[src/rtl/fifo_pkg.sv]
// fifo_pkg: shared constants and types for the lane FIFO and its flow-control
// controller.
//
// Contents:
//   DEF_DATA_W  default data word width (6)
//   DEF_DEPTH   default number of entries (8, power of two, at most 8)
//   DEF_PTR_W   default pointer width, log2(DEF_DEPTH) (3)
//   LIMIT_W     width of the almost-empty/almost-full thresholds (3); the
//               controller sizes its latched limits with the same constant
//   data_t      one data word at the default width
//   count_t     occupancy at the default depth, 0..DEF_DEPTH (DEF_PTR_W+1 bits)

package fifo_pkg;

    localparam int unsigned DEF_DATA_W = 6;
    localparam int unsigned DEF_DEPTH  = 8;
    localparam int unsigned DEF_PTR_W  = 3;
    localparam int unsigned LIMIT_W    = 3;

    typedef logic [DEF_DATA_W-1:0] data_t;
    typedef logic [DEF_PTR_W:0]    count_t;

endpackage

[src/rtl/fifo_mem.sv]
// fifo_mem: DEPTH x DATA_W register file used as FIFO storage.
//
// The write port is synchronous. The read port is registered: when rd_en is
// high the word at rd_addr appears on rd_data after the next rising edge,
// otherwise rd_data holds its value. Only the read register is reset; the
// array contents survive reset.
//
// Ports:
//   clk      in   clock, rising edge
//   reset    in   synchronous active-low reset (clears rd_data only)
//   wr_en    in   write strobe
//   wr_addr  in   PTR_W  write address
//   wr_data  in   DATA_W write data
//   rd_en    in   read strobe
//   rd_addr  in   PTR_W  read address
//   rd_data  out  DATA_W registered read data

module fifo_mem
    import fifo_pkg::*;
#(
    parameter int unsigned DATA_W = DEF_DATA_W,
    parameter int unsigned DEPTH  = DEF_DEPTH,
    parameter int unsigned PTR_W  = DEF_PTR_W
) (
    input  logic              clk,
    input  logic              reset,
    input  logic              wr_en,
    input  logic [PTR_W-1:0]  wr_addr,
    input  logic [DATA_W-1:0] wr_data,
    input  logic              rd_en,
    input  logic [PTR_W-1:0]  rd_addr,
    output logic [DATA_W-1:0] rd_data
);

    logic [DATA_W-1:0] mem_q [DEPTH];
    logic [DATA_W-1:0] rd_data_q;
    logic [DATA_W-1:0] rd_data_d;

    // Storage is deliberately left out of reset.
    always_ff @(posedge clk) begin
        if (wr_en) begin
            mem_q[wr_addr] <= wr_data;
        end
    end

    // A read of the slot being written in the same cycle returns the old word,
    // which is what the full-FIFO simultaneous push/pop case relies on.
    always_comb begin
        rd_data_d = rd_data_q;
        if (rd_en) begin
            rd_data_d = mem_q[rd_addr];
        end
    end

    always_ff @(posedge clk) begin
        if (!reset) begin
            rd_data_q <= '0;
        end else begin
            rd_data_q <= rd_data_d;
        end
    end

    assign rd_data = rd_data_q;

endmodule

[src/rtl/fifo_thresh.sv]
// fifo_thresh: single-clock lane FIFO with programmable almost-empty and
// almost-full thresholds, placed downstream of the flow-control controller.
//
// Build option: define FIFO_ERR_STICKY_EN to make overflow/underflow sticky
// until the next reset cycle; otherwise each is a one-cycle pulse per
// rejected request.
//
// Ports:
//   clk           in   clock, rising edge
//   reset         in   synchronous active-low reset (controller's reset_out)
//   push          in   write request
//   data_in       in   DATA_W write data
//   pop           in   read request
//   limit_low     in   LIMIT_W almost-empty threshold
//   limit_high    in   LIMIT_W almost-full threshold (0 disables the flag)
//   data_out      out  DATA_W registered read data
//   valid_out     out  data_out holds a word popped in the previous cycle
//   empty         out  occupancy == 0
//   full          out  occupancy == DEPTH
//   almost_empty  out  occupancy <= limit_low
//   almost_full   out  limit_high != 0 and occupancy >= limit_high
//   overflow      out  a push was rejected
//   underflow     out  a pop was rejected

module fifo_thresh
    import fifo_pkg::*;
#(
    parameter int unsigned DATA_W = DEF_DATA_W,
    parameter int unsigned DEPTH  = DEF_DEPTH,
    parameter int unsigned PTR_W  = DEF_PTR_W
) (
    input  logic               clk,
    input  logic               reset,
    input  logic               push,
    input  logic [DATA_W-1:0]  data_in,
    input  logic               pop,
    input  logic [LIMIT_W-1:0] limit_low,
    input  logic [LIMIT_W-1:0] limit_high,
    output logic [DATA_W-1:0]  data_out,
    output logic               valid_out,
    output logic               empty,
    output logic               full,
    output logic               almost_empty,
    output logic               almost_full,
    output logic               overflow,
    output logic               underflow
);

    localparam int unsigned CNT_W = PTR_W + 1;

    logic [PTR_W-1:0] wr_ptr_q, wr_ptr_d;
    logic [PTR_W-1:0] rd_ptr_q, rd_ptr_d;
    logic [CNT_W-1:0] count_q, count_d;
    logic             valid_q, valid_d;
    logic             overflow_q, overflow_d;
    logic             underflow_q, underflow_d;

    logic             wr_ok;
    logic             rd_ok;
    logic             overflow_evt;
    logic             underflow_evt;

    // ------------------------------------------------------------------
    // Occupancy status, purely from the registered count
    // ------------------------------------------------------------------
    assign empty        = (count_q == '0);
    assign full         = (count_q == CNT_W'(DEPTH));
    assign almost_empty = (count_q <= CNT_W'(limit_low));
    assign almost_full  = (limit_high != '0) && (count_q >= CNT_W'(limit_high));

    // ------------------------------------------------------------------
    // Request acceptance
    // ------------------------------------------------------------------
    // A pop while full frees a slot in the same cycle, so the paired push is
    // still accepted. There is no fall-through: a push into an empty FIFO
    // cannot satisfy a pop in the same cycle.
    assign rd_ok         = pop && !empty;
    assign wr_ok         = push && (!full || rd_ok);
    assign overflow_evt  = push && full && !pop;
    assign underflow_evt = pop && empty;

    // ------------------------------------------------------------------
    // Next-state logic
    // ------------------------------------------------------------------
    always_comb begin
        wr_ptr_d = wr_ptr_q;
        rd_ptr_d = rd_ptr_q;
        count_d  = count_q;

        // Pointers are PTR_W bits wide and wrap naturally at DEPTH.
        if (wr_ok) begin
            wr_ptr_d = wr_ptr_q + PTR_W'(1);
        end
        if (rd_ok) begin
            rd_ptr_d = rd_ptr_q + PTR_W'(1);
        end

        unique case ({wr_ok, rd_ok})
            2'b10:   count_d = count_q + CNT_W'(1);
            2'b01:   count_d = count_q - CNT_W'(1);
            default: count_d = count_q;
        endcase

        valid_d = rd_ok;
    end

    always_comb begin
`ifdef FIFO_ERR_STICKY_EN
        overflow_d  = overflow_q  || overflow_evt;
        underflow_d = underflow_q || underflow_evt;
`else
        overflow_d  = overflow_evt;
        underflow_d = underflow_evt;
`endif
    end

    // ------------------------------------------------------------------
    // State registers
    // ------------------------------------------------------------------
    always_ff @(posedge clk) begin
        if (!reset) begin
            wr_ptr_q    <= '0;
            rd_ptr_q    <= '0;
            count_q     <= '0;
            valid_q     <= 1'b0;
            overflow_q  <= 1'b0;
            underflow_q <= 1'b0;
        end else begin
            wr_ptr_q    <= wr_ptr_d;
            rd_ptr_q    <= rd_ptr_d;
            count_q     <= count_d;
            valid_q     <= valid_d;
            overflow_q  <= overflow_d;
            underflow_q <= underflow_d;
        end
    end

    assign valid_out = valid_q;
    assign overflow  = overflow_q;
    assign underflow = underflow_q;

    // ------------------------------------------------------------------
    // Storage
    // ------------------------------------------------------------------
    // Writes are blocked during reset so a push in a reset cycle leaves no
    // trace; the read register is cleared by reset inside fifo_mem.
    fifo_mem #(
        .DATA_W (DATA_W),
        .DEPTH  (DEPTH),
        .PTR_W  (PTR_W)
    ) u_mem (
        .clk     (clk),
        .reset   (reset),
        .wr_en   (wr_ok && reset),
        .wr_addr (wr_ptr_q),
        .wr_data (data_in),
        .rd_en   (rd_ok),
        .rd_addr (rd_ptr_q),
        .rd_data (data_out)
    );

endmodule

[config.mk]
export PLATFORM = ihp-sg13g2
export DESIGN_NAME = fifo_thresh
export DESIGN_NICKNAME = d
export VERILOG_FILES = /design/src/rtl/fifo_pkg.sv /design/src/rtl/fifo_mem.sv /design/src/rtl/fifo_thresh.sv
export SDC_FILE = /design/constraint.sdc
export NUM_CORES = 1
export LEC_CHECK = 0
export BUFFER_PORTS_ARGS = -buffer_cell sg13g2_buf_2
export CORE_MARGIN = 20
export CORE_UTILIZATION = 40
export CTS_CLUSTER_DIAMETER = 120
export DETAILED_ROUTE_END_ITERATION = 7
export PLACE_DENSITY_LB_ADDON = 0.1
export REMOVE_ABC_BUFFERS = 1
export SLEW_MARGIN = 20
export SYNTH_ARGS = -nofsm -noshare
export SYNTH_HDL_FRONTEND = slang
export SYNTH_SLANG_ARGS = --single-unit
export TNS_END_PERCENT = 20
[constraint.sdc]
create_clock -name clk -period 1.41 [get_ports clk]
set_input_delay 0.282 -clock clk [delete_from_list [all_inputs] [get_ports clk]]
set_output_delay 0.282 -clock clk [all_outputs]
set_load 0.05 [all_outputs]
* Yosys cells after proc, flatten, opt, wreduce, memory -nomap -nowiden
Memory sizes are Yosys's and may differ from the RTL's. A register that Yosys moved wholly into a read port is not among the register bits.
Cells that the tools add are included.
** Operators by class
- Equality and inequality tests :: 3
- Muxes and demuxes :: 3
- $add $sub $neg :: 4
- Shift operators :: 0
- Divide/modulo/power cells :: 0
- $lt $le $gt $ge :: 2
- Reductions and logical operators :: 15
- Bitwise logic cells :: 0
- Multiply operators :: 0
** Operators by type and width (number)
- $pmux W4 S2 :: 1
- $logic_and A1 B1 Y1 :: 7
- $add A3 B1 Y3 const B :: 2
- $add A4 B1 Y4 const B :: 1
- $eq A4 B4 Y1 const B :: 1
- $ge A4 B3 Y1 :: 1
- $le A4 B3 Y1 :: 1
- $logic_not A1 Y1 :: 4
- $logic_not A4 Y1 :: 1
- $sub A4 B1 Y4 const B :: 1
- $reduce_bool A3 Y1 :: 1
- $eq A2 B1 Y1 const B :: 1
- $eq A2 B2 Y1 const B :: 1
- $mux W1 :: 2
- $reduce_bool A2 Y1 :: 1
- $logic_or A1 B1 Y1 :: 1
** Storage, ports and cells
- Memory bits (read-only) :: 0
- Memory bits (writable) :: 48
- Bits in latches :: 0
- Output and inout port bits :: 13
- Register bits after elaboration :: 13
- Word-level logic and storage cells :: 34
- Memories :: 1
** Memory list
- u_mem.mem_q :: depth 8, width 6, rd ports 1, clocked after memory_dff 1, write ports 1, line fifo_mem.sv:35 : logic [DATA_W-1:0] mem_q [DEPTH];

* Depth between registers and ports, before layout
Gate-level depths: netlist (run 1).
- Depth after elaboration :: 8
- Gate-level depth with buffers :: 6
- Depth with buffers taken out :: 4

* Hierarchy
A second synthesis (run 1) with hierarchy kept.
** Unflattened totals
- Cells, all modules :: 291
- Area, all modules :: 6225.1 um^2
** Modules (own cells, without submodules)
- fifo_mem :: times used 1, sequential area each 2645.4 um^2, area each 4732.0 um^2, cells each 194
- fifo_thresh :: times used 1, sequential area each 636.9 um^2, area each 1493.2 um^2, cells each 97

* Worst setup path after synthesis (run 1)
Ideal clock, no wire load.
- Kind :: input to output
- Start :: input port limit_high[1]
- End :: output port almost_full
- Data arrival time :: 1069 ps
- Cell stages on the path :: 4
- Slack :: 59 ps
- Path buffers :: 0
- Cell sequence :: nand2b_1 -> a21oi_1 -> a21oi_1 -> a221oi_1
** On the way
- Word-level cells in the longest chain between the ends :: 2
- Elaborated cells between the ends (all ways) :: 3
- Classes of those cells :: order compare: 1; reduce/logical: 2
** Ends and longest elaborated chain
- start: declaration :: line fifo_thresh.sv:38 : input logic [LIMIT_W-1:0] limit_high,
- $ge A4 B3 Y1 / $reduce_bool A3 Y1 (equally long branches) :: line fifo_thresh.sv:69 : assign almost_full = (limit_high != '0) && (count_q >= CNT_W'(limit_high));
- $logic_and A1 B1 Y1 * :: line fifo_thresh.sv:69
- end: declaration :: line fifo_thresh.sv:44 : output logic almost_full,
Every way passes the cells marked *; elsewhere a longest branch is shown, timed or not.

* Worst setup path after layout (run 1)
- Start :: register count_q[1]
- End :: output port almost_full
** On the way
- Word-level cells in the longest chain between the ends :: 2
** Ends and longest elaborated chain
- start: declaration :: line fifo_thresh.sv:53 : logic [CNT_W-1:0] count_q, count_d;
- start signal: assignment :: line fifo_thresh.sv:131 : count_q <= count_d;
- $ge A4 B3 Y1 :: line fifo_thresh.sv:69
- $logic_and A1 B1 Y1 :: line fifo_thresh.sv:69
No other way between the ends.

==> results_dict.tcl, run 1 <==
set metrics [dict create \
    port_buffers 28 \
    status "finished, violations left" \
    multiInputGateArea_um2 2440 \
    synth_seq_cells 67 \
    first_iter_violations 96 \
    end_kind "primary output" \
    cp.arrival_ns 1.16 \
    max_slew_margin 0.753 \
    grt_pass1_wl_um 16300 \
    vdd_drop_max_mv 5.77 \
    worst_pin_slew_ns 0.619 \
    dieArea_um2 26500 \
    yosysMostFrequentCell "dfrbpq_1" \
    fillCellCount 803 \
    synthCells 267 \
    track_usage 0.0568 \
    rows 31 \
    cts-buffers-inserted 17 \
    htreeDepth 4 \
    chipWidth_um 163 \
    place_hpwl_um 7330 \
    routed_wl_um 10400 \
    viasPerCell 5.65 \
    drive_gt1_frac 0.156 \
    gp_congestion 0.455 \
    synth_top_area_share 0.544 \
    die_height_um 163 \
    yosys-top-cells-count "dfrbpq_1, mux2_1, a21oi_1, nor2b_1" \
    clockBufferDepth 2 \
    synth_warnings 1 \
    antenna_found_initial 0 \
    drtPass1Iterations 4 \
    critPathLaunchType "flip-flop" \
    synth_cell_type_count 31 \
    areaGrowthSynthToFinish_pct 21.2 \
    setup_violations 1 \
    stdcell_count 405 \
    path_class "flip-flop to primary output" \
    vias 2290 \
    netlist_area_um2 6030 \
    ys_top_cells_by_area "dfrbpq_1, mux2_1, mux4_1" \
    cts_tree "built" \
    fmax_mhz 694 \
    synth-main-ff-cell "dfrbpq_1" \
    drv_slew 0 \
    wl_metal2_um 5620 \
    core_area_um2 14300 \
    clk_root_buffer_cell "buf_4" \
    wl_metal4_um 145 \
    wl_per_cell_um 25.7 \
    clkTransAtPathRegs_ns 0.03 \
    final.setup.worst_slack_ns -0.0306 \
    yosys.area.top_type "dfrbpq_1" \
    skew_ns 0.00341 \
    hold_path_class "input port to flip-flop" \
    ctsHoldBuffers 0 \
    max_cap_viol_count 0 \
    critPathRequiredTime_ns 1.13 \
    grt_pass1_vias 2446 \
    nets 410 \
    io_pins 29 \
    synth_seq_area_share 0.544 \
    path_max_fanout 5 \
    diodes 0 \
    post-place-cells 371 \
    fin_crit_ns 1.44 \
    drc 0 \
    route.top_layer_used "Metal5" \
    p_leak_nw 480 \
    power_per_cell_area_nw_per_um2 660 \
    timing.hold.ws_ns 0.202 \
    violations "fanout limit, setup timing" \
    start_util 0.420 \
    metal3_length_um 4590 \
    fanout_violations 1 \
    regArea_um2 3290 \
    rsz0062_at_grt "true" \
    syn_avg_cell_area_um2 22.6 \
    clock_latency_ns 0.33 \
    clock-sinks 67 \
    grt_start_max_net_pins 17 \
    final.period_utilization 1.02 \
    n_tap_cell 0 \
    hold_violations 0 \
    drtAntennaViolNets 0 \
    overflow 0 \
]
-- power by group --
group | switching, mW | internal [mW]
Clock | 0.553 | 0.881
Combinational | 0.213 | 0.269
Sequential | 0.0693 | 2.84
Total | 0.835 | 3.99
-- placed cells by master (no fill, tap or decap) --
master     n
dfrbpq_2   2
a21o_1     2
xor2_1     3
or4_1      1
nand2b_1   6
nor3_2     2
nand2_1    3
mux2_1    49
inv_1     19
dfrbpq_1  65
nor2b_1   13
a21oi_2    1
nand4_1   10
nor4_1     1
a221oi_1   3
xnor2_1    1
nand3b_1   2
nand3_1    4
o21ai_1   12
and2_1     7
a21oi_1   20
and3_1     2
or3_1      1
a22oi_1    1
nor2b_2    3
buf_1     26
buf_4      5
buf_8     19
nor2_1    10
buf_2     31
mux4_1    12
tiehi     67
nor3_1     2
-- layout make-up --
| cell class | count | share of cell area |
|---|---|---|
| Timing Repair Buffer | 64 | 0.0819 |
| Multi-Input combinational cell | 171 | 0.334 |
| Sequential cell | 67 | 0.450 |
| Tie cell | 67 | 0.0665 |
| Inverter | 6 | 0.00447 |
| Clock inverter | 13 | 0.00968 |
| Clock buffer | 17 | 0.0536 |
-- worst paths after layout --
path | from | end | slack, ns | cells past startpoint
hold / removal | data_in[3] | u_mem.mem_q[2][3] | 0.20 | 2
setup reg to reg | count_q[1] | u_mem.mem_q[2][1] | 0.10 | 5
hold reg to reg | u_mem.mem_q[2][0] | u_mem.mem_q[2][0] | 0.32 | 1
setup / recovery | count_q[1] | almost_full | -0.03 | 6
-- registers in the layout (all words and copies together) (netlist names) --
register	cells
u_mem.mem_q	48
u_mem.rd_data	6
count_q	4
rd_ptr_q	3
wr_ptr_q	3
overflow	1
underflow	1
valid_out	1
-- through the flow --
stage | power, mW | setup slack (ns) | instance area (um2) | setup TNS, ns | utilization
after global routing | 5.00 | -0.144 | 7310 | -0.456 | 0.510
after CTS | 4.87 | -0.0624 | 7280 | -0.129 | 0.508
after detailed placement | 3.40 | 0.0100 | 6750 | 0 | 0.470
final | 4.83 | -0.0306 | 7310 | -0.0306 | 0.510
after floorplan | 3.26 | 0.0286 | 6230 | 0 | -
after global placement | 3.40 | -0.0113 | 6750 | -0.0531 | 0.470
-- what timing repair did --
action,4_1_cts,5_1_grt
resized for setup,9,5
setup endpoints to repair,3,9
setup buffers,3,1
hold endpoints to repair,0,0
pin swaps,3,4
-- critical path, stage by stage (launching register included) --
cell      delay, ns
dfrbpq_2       0.20
buf_8          0.08
nand2b_1       0.07
a21oi_2        0.08
a21oi_1        0.07
a221oi_1       0.17
buf_4          0.17
-- kinds of logic after synthesis --
family,count (synthesis),share of synthesized area
multiplexers,61,0.223
XOR/XNOR,4,0.00963
AND/OR/NAND/NOR,67,0.107
flip-flops,67,0.544
AO/OA/AOI/OAI,39,0.0629
buffers and inverters,28,0.0515
other,1,0.00120
-- routing by layer --
metal | up-vias | global-route usage
Metal3 | 39 | 0.0869
Metal5 | - | 0
Metal1 | 1226 | -
Metal4 | 6 | 0.00139
Metal2 | 1019 | 0.146
(Power assumes the default switching activity.)
==> run 2: changes to the inputs <==
--- a/config.mk
+++ b/config.mk
@@ -5,8 +5,8 @@
 export SDC_FILE = /design/constraint.sdc
 export NUM_CORES = 1
 export LEC_CHECK = 0
+export ABC_AREA = 1
 export BUFFER_PORTS_ARGS = -buffer_cell sg13g2_buf_2
-export CORE_MARGIN = 20
 export CORE_UTILIZATION = 40
 export CTS_CLUSTER_DIAMETER = 120
 export DETAILED_ROUTE_END_ITERATION = 7
==> constraint.sdc (replaced) <==
create_clock -name clk -period 1.41 [get_ports clk]
set_input_delay 0 -clock clk [delete_from_list [all_inputs] [get_ports clk]]
set_output_delay 0 -clock clk [all_outputs]
set_load 0.05 [all_outputs]
==> run 2 against run 1 <==
The flow finishes with violations (fanout limit); sequential cell count is the same; register-to-register slack gained 0.02 ns; non-clock buffer count shrank 6; synthesized area shrank 2.8%; cell count grew 26%; worst setup slack gained 0.15 ns; highest routed layer unchanged; total power grew 13%; fmax grew 12%; critical path type is now flip-flop to flip-flop; sequential power grew 8.6%; synthesized cell count grew 39%; global-route usage grew 0.83 points.
==> results_dict.tcl, run 2 <==
set metrics [dict create \
    post-place-ws_ns 0.109 \
    worst_pin_slew_ns 0.287 \
    hp-start "data_in[3]" \
    critPathRequiredTime_ns 1.61 \
    syn_avg_cell_area_um2 15.7 \
    grt_pass1_wl_um 17500 \
    cts_tree "built" \
    drv_slew 0 \
    setup_violations 0 \
    power_per_cell_area_nw_per_um2 756 \
    clk_root_buffer_cell "buf_4" \
    vias 2705 \
    synth_warnings 1 \
    core_area_um2 14100 \
    hold_violations 0 \
    slowest_stage "dfrbpq_1" \
    largest_register_ffs 48 \
    stdcell_count 511 \
    io_pins 29 \
    clkTransAtPathRegs_ns 0.03 \
    synth_cell_type_count 26 \
    grt_start_max_net_pins 17 \
    crit_chain "nor3_2, nand3_1, nand2_2, nor2_2, nand2_2, nor2_2, buf_1, nor2_1, a21oi_1" \
    antenna_found_initial 0 \
    fin_setup_tns_ns 0 \
    yosys-top-cells-count "dfrbpq_1, nand2_1, o21ai_1, a21oi_1, inv_1" \
    gp_congestion 0.448 \
    synth_seq_cells 67 \
    start_util 0.415 \
    clock_latency_ns 0.33 \
    skew_ns 0.00436 \
    multiInputGateArea_um2 2220 \
    n_tap_cell 0 \
    first_iter_violations 102 \
    chipWidth_um 156 \
    crit_start "count_q[2]" \
    track_usage 0.0650 \
    fillCellCount 850 \
    clockBufferDepth 2 \
    regArea_um2 3280 \
    critPathLaunchType "flip-flop" \
    max_stage_delay_ns 0.25 \
    die_height_um 156 \
    violations "fanout limit" \
    post-place-cells 471 \
    diodes 0 \
    cp.arrival_ns 1.49 \
    reg2reg_from "count_q[2]" \
    yosys.area.top_type "dfrbpq_1" \
    end_kind "flip-flop" \
    netlist_area_um2 5860 \
    synth_top_area_share 0.560 \
    cts-buffers-inserted 17 \
    synth_seq_area_share 0.560 \
    ys_top_cells_by_area "dfrbpq_1, o21ai_1, nand2_1" \
    final.setup.worst_slack_ns 0.120 \
    path_class "flip-flop to flip-flop" \
    drtAntennaViolNets 0 \
    yosysMostFrequentCell "dfrbpq_1" \
    rows 31 \
    viasPerCell 5.29 \
    areaGrowthSynthToFinish_pct 23.6 \
    path_max_fanout 8 \
    max_slew_margin 0.886 \
    final.period_utilization 0.915 \
    p_leak_nw 456 \
    fmax_mhz 775 \
    fin_crit_ns 1.29 \
    dieArea_um2 24300 \
    htreeDepth 4 \
    grt_pass1_vias 2953 \
    clock-sinks 67 \
    drive_gt1_frac 0.147 \
    status "finished, violations left" \
    final_cell_mix "dfrbpq_1, tiehi, nand2_1" \
    cts_setup_buffers 0 \
    synthCells 372 \
    rsz0062_at_grt "false" \
    crit_family "simple AND/OR/NAND/NOR gates" \
    vdd_drop_max_mv 13.4 \
    place_hpwl_um 8140 \
    wl_per_cell_um 20.8 \
    synth-main-ff-cell "dfrbpq_1" \
    port_buffers 28 \
    drtPass1Iterations 5 \
    overflow 0 \
    hold_path_class "input port to flip-flop" \
    regMostFlops "u_mem.mem_q" \
    max_cap_viol_count 0 \
    drc 0 \
    fanout_violations 1 \
    nets 516 \
    routed_wl_um 10600 \
    worst-path-buf-inv 1 \
]
## run 2: cell count changes in the layout (fill, tap and decap cells not counted), sizes merged, moves of 7 or more
cell / before / now
buf: 81 / 65
nor2: 10 / 29
a21oi: 21 / 48
nand4: 10 / 2
dlygate4sd3: 0 / 10
nand3: 4 / 19
nand2: 3 / 71
o21ai: 12 / 57
mux2: 49 / 0
mux4: 12 / 0
nor2b: 16 / 2
nor3: 4 / 11
inv: 19 / 51
## run 2: stage by stage
| stage | total power [mW] | hold WS, ns | util | area [um2] |
|---|---|---|---|---|
| 2_1_floorplan | 3.76 | 0.0871 | - | 6200 |
| 3_3_place_gp | 4.04 | 0.185 | 0.468 | 6610 |
| 3_5_place_dp | 4.05 | 0.191 | 0.468 | 6610 |
| 4_1_cts | 5.52 | 0.211 | 0.513 | 7240 |
| 5_1_grt | 5.75 | 0.201 | 0.513 | 7240 |
| 6_report | 5.48 | 0.228 | 0.513 | 7240 |
## run 2: logic make-up after synthesis
| group | count (synthesis) | synth area share |
|---|---|---|
| AND/OR/NAND/NOR | 137 | 0.195 |
| AO/OA/AOI/OAI | 111 | 0.175 |
| flip-flops | 67 | 0.560 |
| buffers and inverters | 53 | 0.0604 |
| XOR/XNOR | 3 | 0.00743 |
| other | 1 | 0.00124 |
## run 2: final timing paths
check,endpoint,slack [ns],cells after the start
setup / recovery,u_mem.mem_q[4][0],0.12,9
hold / removal,u_mem.mem_q[0][3],0.23,4
setup reg to reg,u_mem.mem_q[4][0],0.12,9
hold reg to reg,u_mem.mem_q[3][5],0.29,2
## run 2: power by group
group          switching (mW)  internal, mW
clock network           0.554         0.882
registers               0.126          3.03
logic                   0.575         0.304
total                    1.26          4.22
## run 2: timing repair
action / CTS / global route
hold buffers: 10 / 0
endpoints found under the hold margin: 37 / 0
gates resized for setup: 0 / 4
setup endpoints to repair: 0 / 8
## run 2: metal layers
metal,vias up,track usage,wire [um]
Metal1,1493,-,-
Metal2,1194,0.144,5320
Metal3,14,0.118,5260
Metal4,4,0,34
Metal5,-,0,12
## run 2: final cells by class
| cell class | instances | share of cell area |
|---|---|---|
| Clock buffer | 17 | 0.0541 |
| Clock inverter | 13 | 0.00977 |
| Inverter | 38 | 0.0296 |
| Multi-Input combinational cell | 251 | 0.306 |
| Sequential cell | 67 | 0.453 |
| Tie cell | 67 | 0.0671 |
| Timing Repair Buffer | 58 | 0.0804 |
## run 2: worst register-to-register path: cells and delay by family (launching register included)
family | cells | stage delay [ns]
AOI/OAI and AO/OA | 1 | 0.06
buffers and inverters | 1 | 0.21
and+or+nand+nor | 7 | 0.64
DFF | 1 | 0.25
==> run 3: changes to the inputs <==
==> constraint.sdc (replaced) <==
create_clock -name clk -period 1.5 [get_ports clk]
set_input_delay 0 -clock clk [delete_from_list [all_inputs] [get_ports clk]]
set_output_delay 0 -clock clk [all_outputs]
set_load 0.05 [all_outputs]
==> run 3 against run 2 <==
The flow still finishes with violations (fanout limit); wire length rose by 0.44%; global-route usage is 0.22 points lower; fmax down 1.5%; total power shrank 6.0%; sequential share of layout area increased by 0.23 points; non-clock buffer count shrank 3.
==> results_dict.tcl, run 3 (same netlist as run 2, synthesis figures left out) <==
set metrics [dict create \
    max_slew_margin 0.885 \
    post-place-ws_ns 0.139 \
    clock-sinks 67 \
    timing.hold.ws_ns 0.233 \
    status "finished, violations left" \
    critPathRequiredTime_ns 1.69 \
    path_max_fanout 7 \
    post-place-cells 469 \
    hold_path_class "input port to flip-flop" \
    viasPerCell 5.41 \
    max_cap_viol_count 0 \
    violations "fanout limit" \
    largest_register_ffs 48 \
    fin_area_um2 7210 \
    place_hpwl_um 8090 \
    ff2ff_setup_slack_ns 0.19 \
    clock_latency_ns 0.33 \
    drtAntennaViolNets 0 \
    rsz0062_at_grt "false" \
    clkTransAtPathRegs_ns 0.03 \
    die_height_um 156 \
    vdd_drop_max_mv 8.70 \
    port_buffers 28 \
    dpl-instance-area_um2 6600 \
    grt_pass1_vias 2834 \
    antenna_found_initial 0 \
    n_tap_cell 0 \
    regMostFlops "u_mem.mem_q" \
    fin_crit_ns 1.31 \
    grt_start_max_net_pins 17 \
    track_usage 0.0628 \
    drive_gt1_frac 0.146 \
    first_iter_violations 132 \
    io_pins 29 \
    hold_violations 0 \
    p_leak_nw 462 \
    drtPass1Iterations 4 \
    final.setup.worst_slack_ns 0.189 \
    clk_root_buffer_cell "buf_4" \
    cts-buffers-inserted 17 \
    fmax_mhz 763 \
    grt_pass1_wl_um 17000 \
    areaGrowthSynthToFinish_pct 23.1 \
    dieArea_um2 24300 \
    routed_wl_um 10700 \
    cp.arrival_ns 1.50 \
    chipWidth_um 156 \
    vias 2749 \
    layout_commonest_cell "tiehi" \
    overflow 0 \
    rows 31 \
    path_class "flip-flop to flip-flop" \
    wl_per_cell_um 21.0 \
    post-route-util 0.511 \
    diodes 0 \
    setup_violations 0 \
    stdcell_count 508 \
    skew_ns 0.00310 \
    gp_congestion 0.449 \
    end_kind "flip-flop" \
    fin_setup_tns_ns 0 \
    clockBufferDepth 2 \
    critPathLaunchType "flip-flop" \
    cts_tree "built" \
    htreeDepth 4 \
    drc 0 \
    core_area_um2 14100 \
    final_cell_mix "tiehi, dfrbpq_1, nand2_1" \
    nets 513 \
    start_util 0.415 \
    total_power_mw 5.15 \
    power_per_cell_area_nw_per_um2 714 \
    drv_slew 0 \
    fanout_violations 1 \
    final.period_utilization 0.874 \
    worst_pin_slew_ns 0.289 \
]
==> run 3: where the power goes <==
part / switching (mW) / total (mW) / internal (mW)
clock network: 0.526 / 1.35 / 0.829
logic: 0.529 / 0.810 / 0.280
registers: 0.130 / 2.98 / 2.85
==> run 3: final timing paths <==
path / start / to / depth (start not counted)
worst max-delay path: count_q[2] / u_mem.mem_q[5][5] / 9
worst min-delay path: pop / underflow / 4
worst max register to register: count_q[2] / u_mem.mem_q[5][5] / 9
worst min register to register: u_mem.mem_q[3][3] / u_mem.mem_q[3][3] / 2
==> run 3: repair_timing <==
item,CTS,global route
endpoints found under the hold margin,44,0
gates resized for setup,0,3
setup endpoints to repair,0,10
hold buffers,9,0
setup buffers,0,0
==> run 3: cell type report <==
type	count	area, um2
Multi-Input combinational cell	251	2220
Clock inverter	13	70.8
Tie cell	67	486
Timing Repair Buffer	55	548
Clock buffer	17	392
Inverter	38	214
Sequential cell	67	3280
Fill cell	849	6910
==> run 3: per-layer routing <==
metal / vias to the layer above / wire, um / GRT usage
Metal5: - / 0 / 0
Metal4: 0 / 182 / 0
Metal3: 29 / 5300 / 0.112
Metal2: 1235 / 5190 / 0.142
Metal1: 1485 / - / -
==> run 3: critical path, cell delays in order (launching register included) <==
cell and delay, ns:
dfrbpq_1 0.26, nor3_2 0.08, nand3_1 0.07, nand2_2 0.07, nor2_2 0.11, nand2_2 0.10, nor3_2 0.19, buf_2 0.17
nand2_1 0.06, o21ai_1 0.05
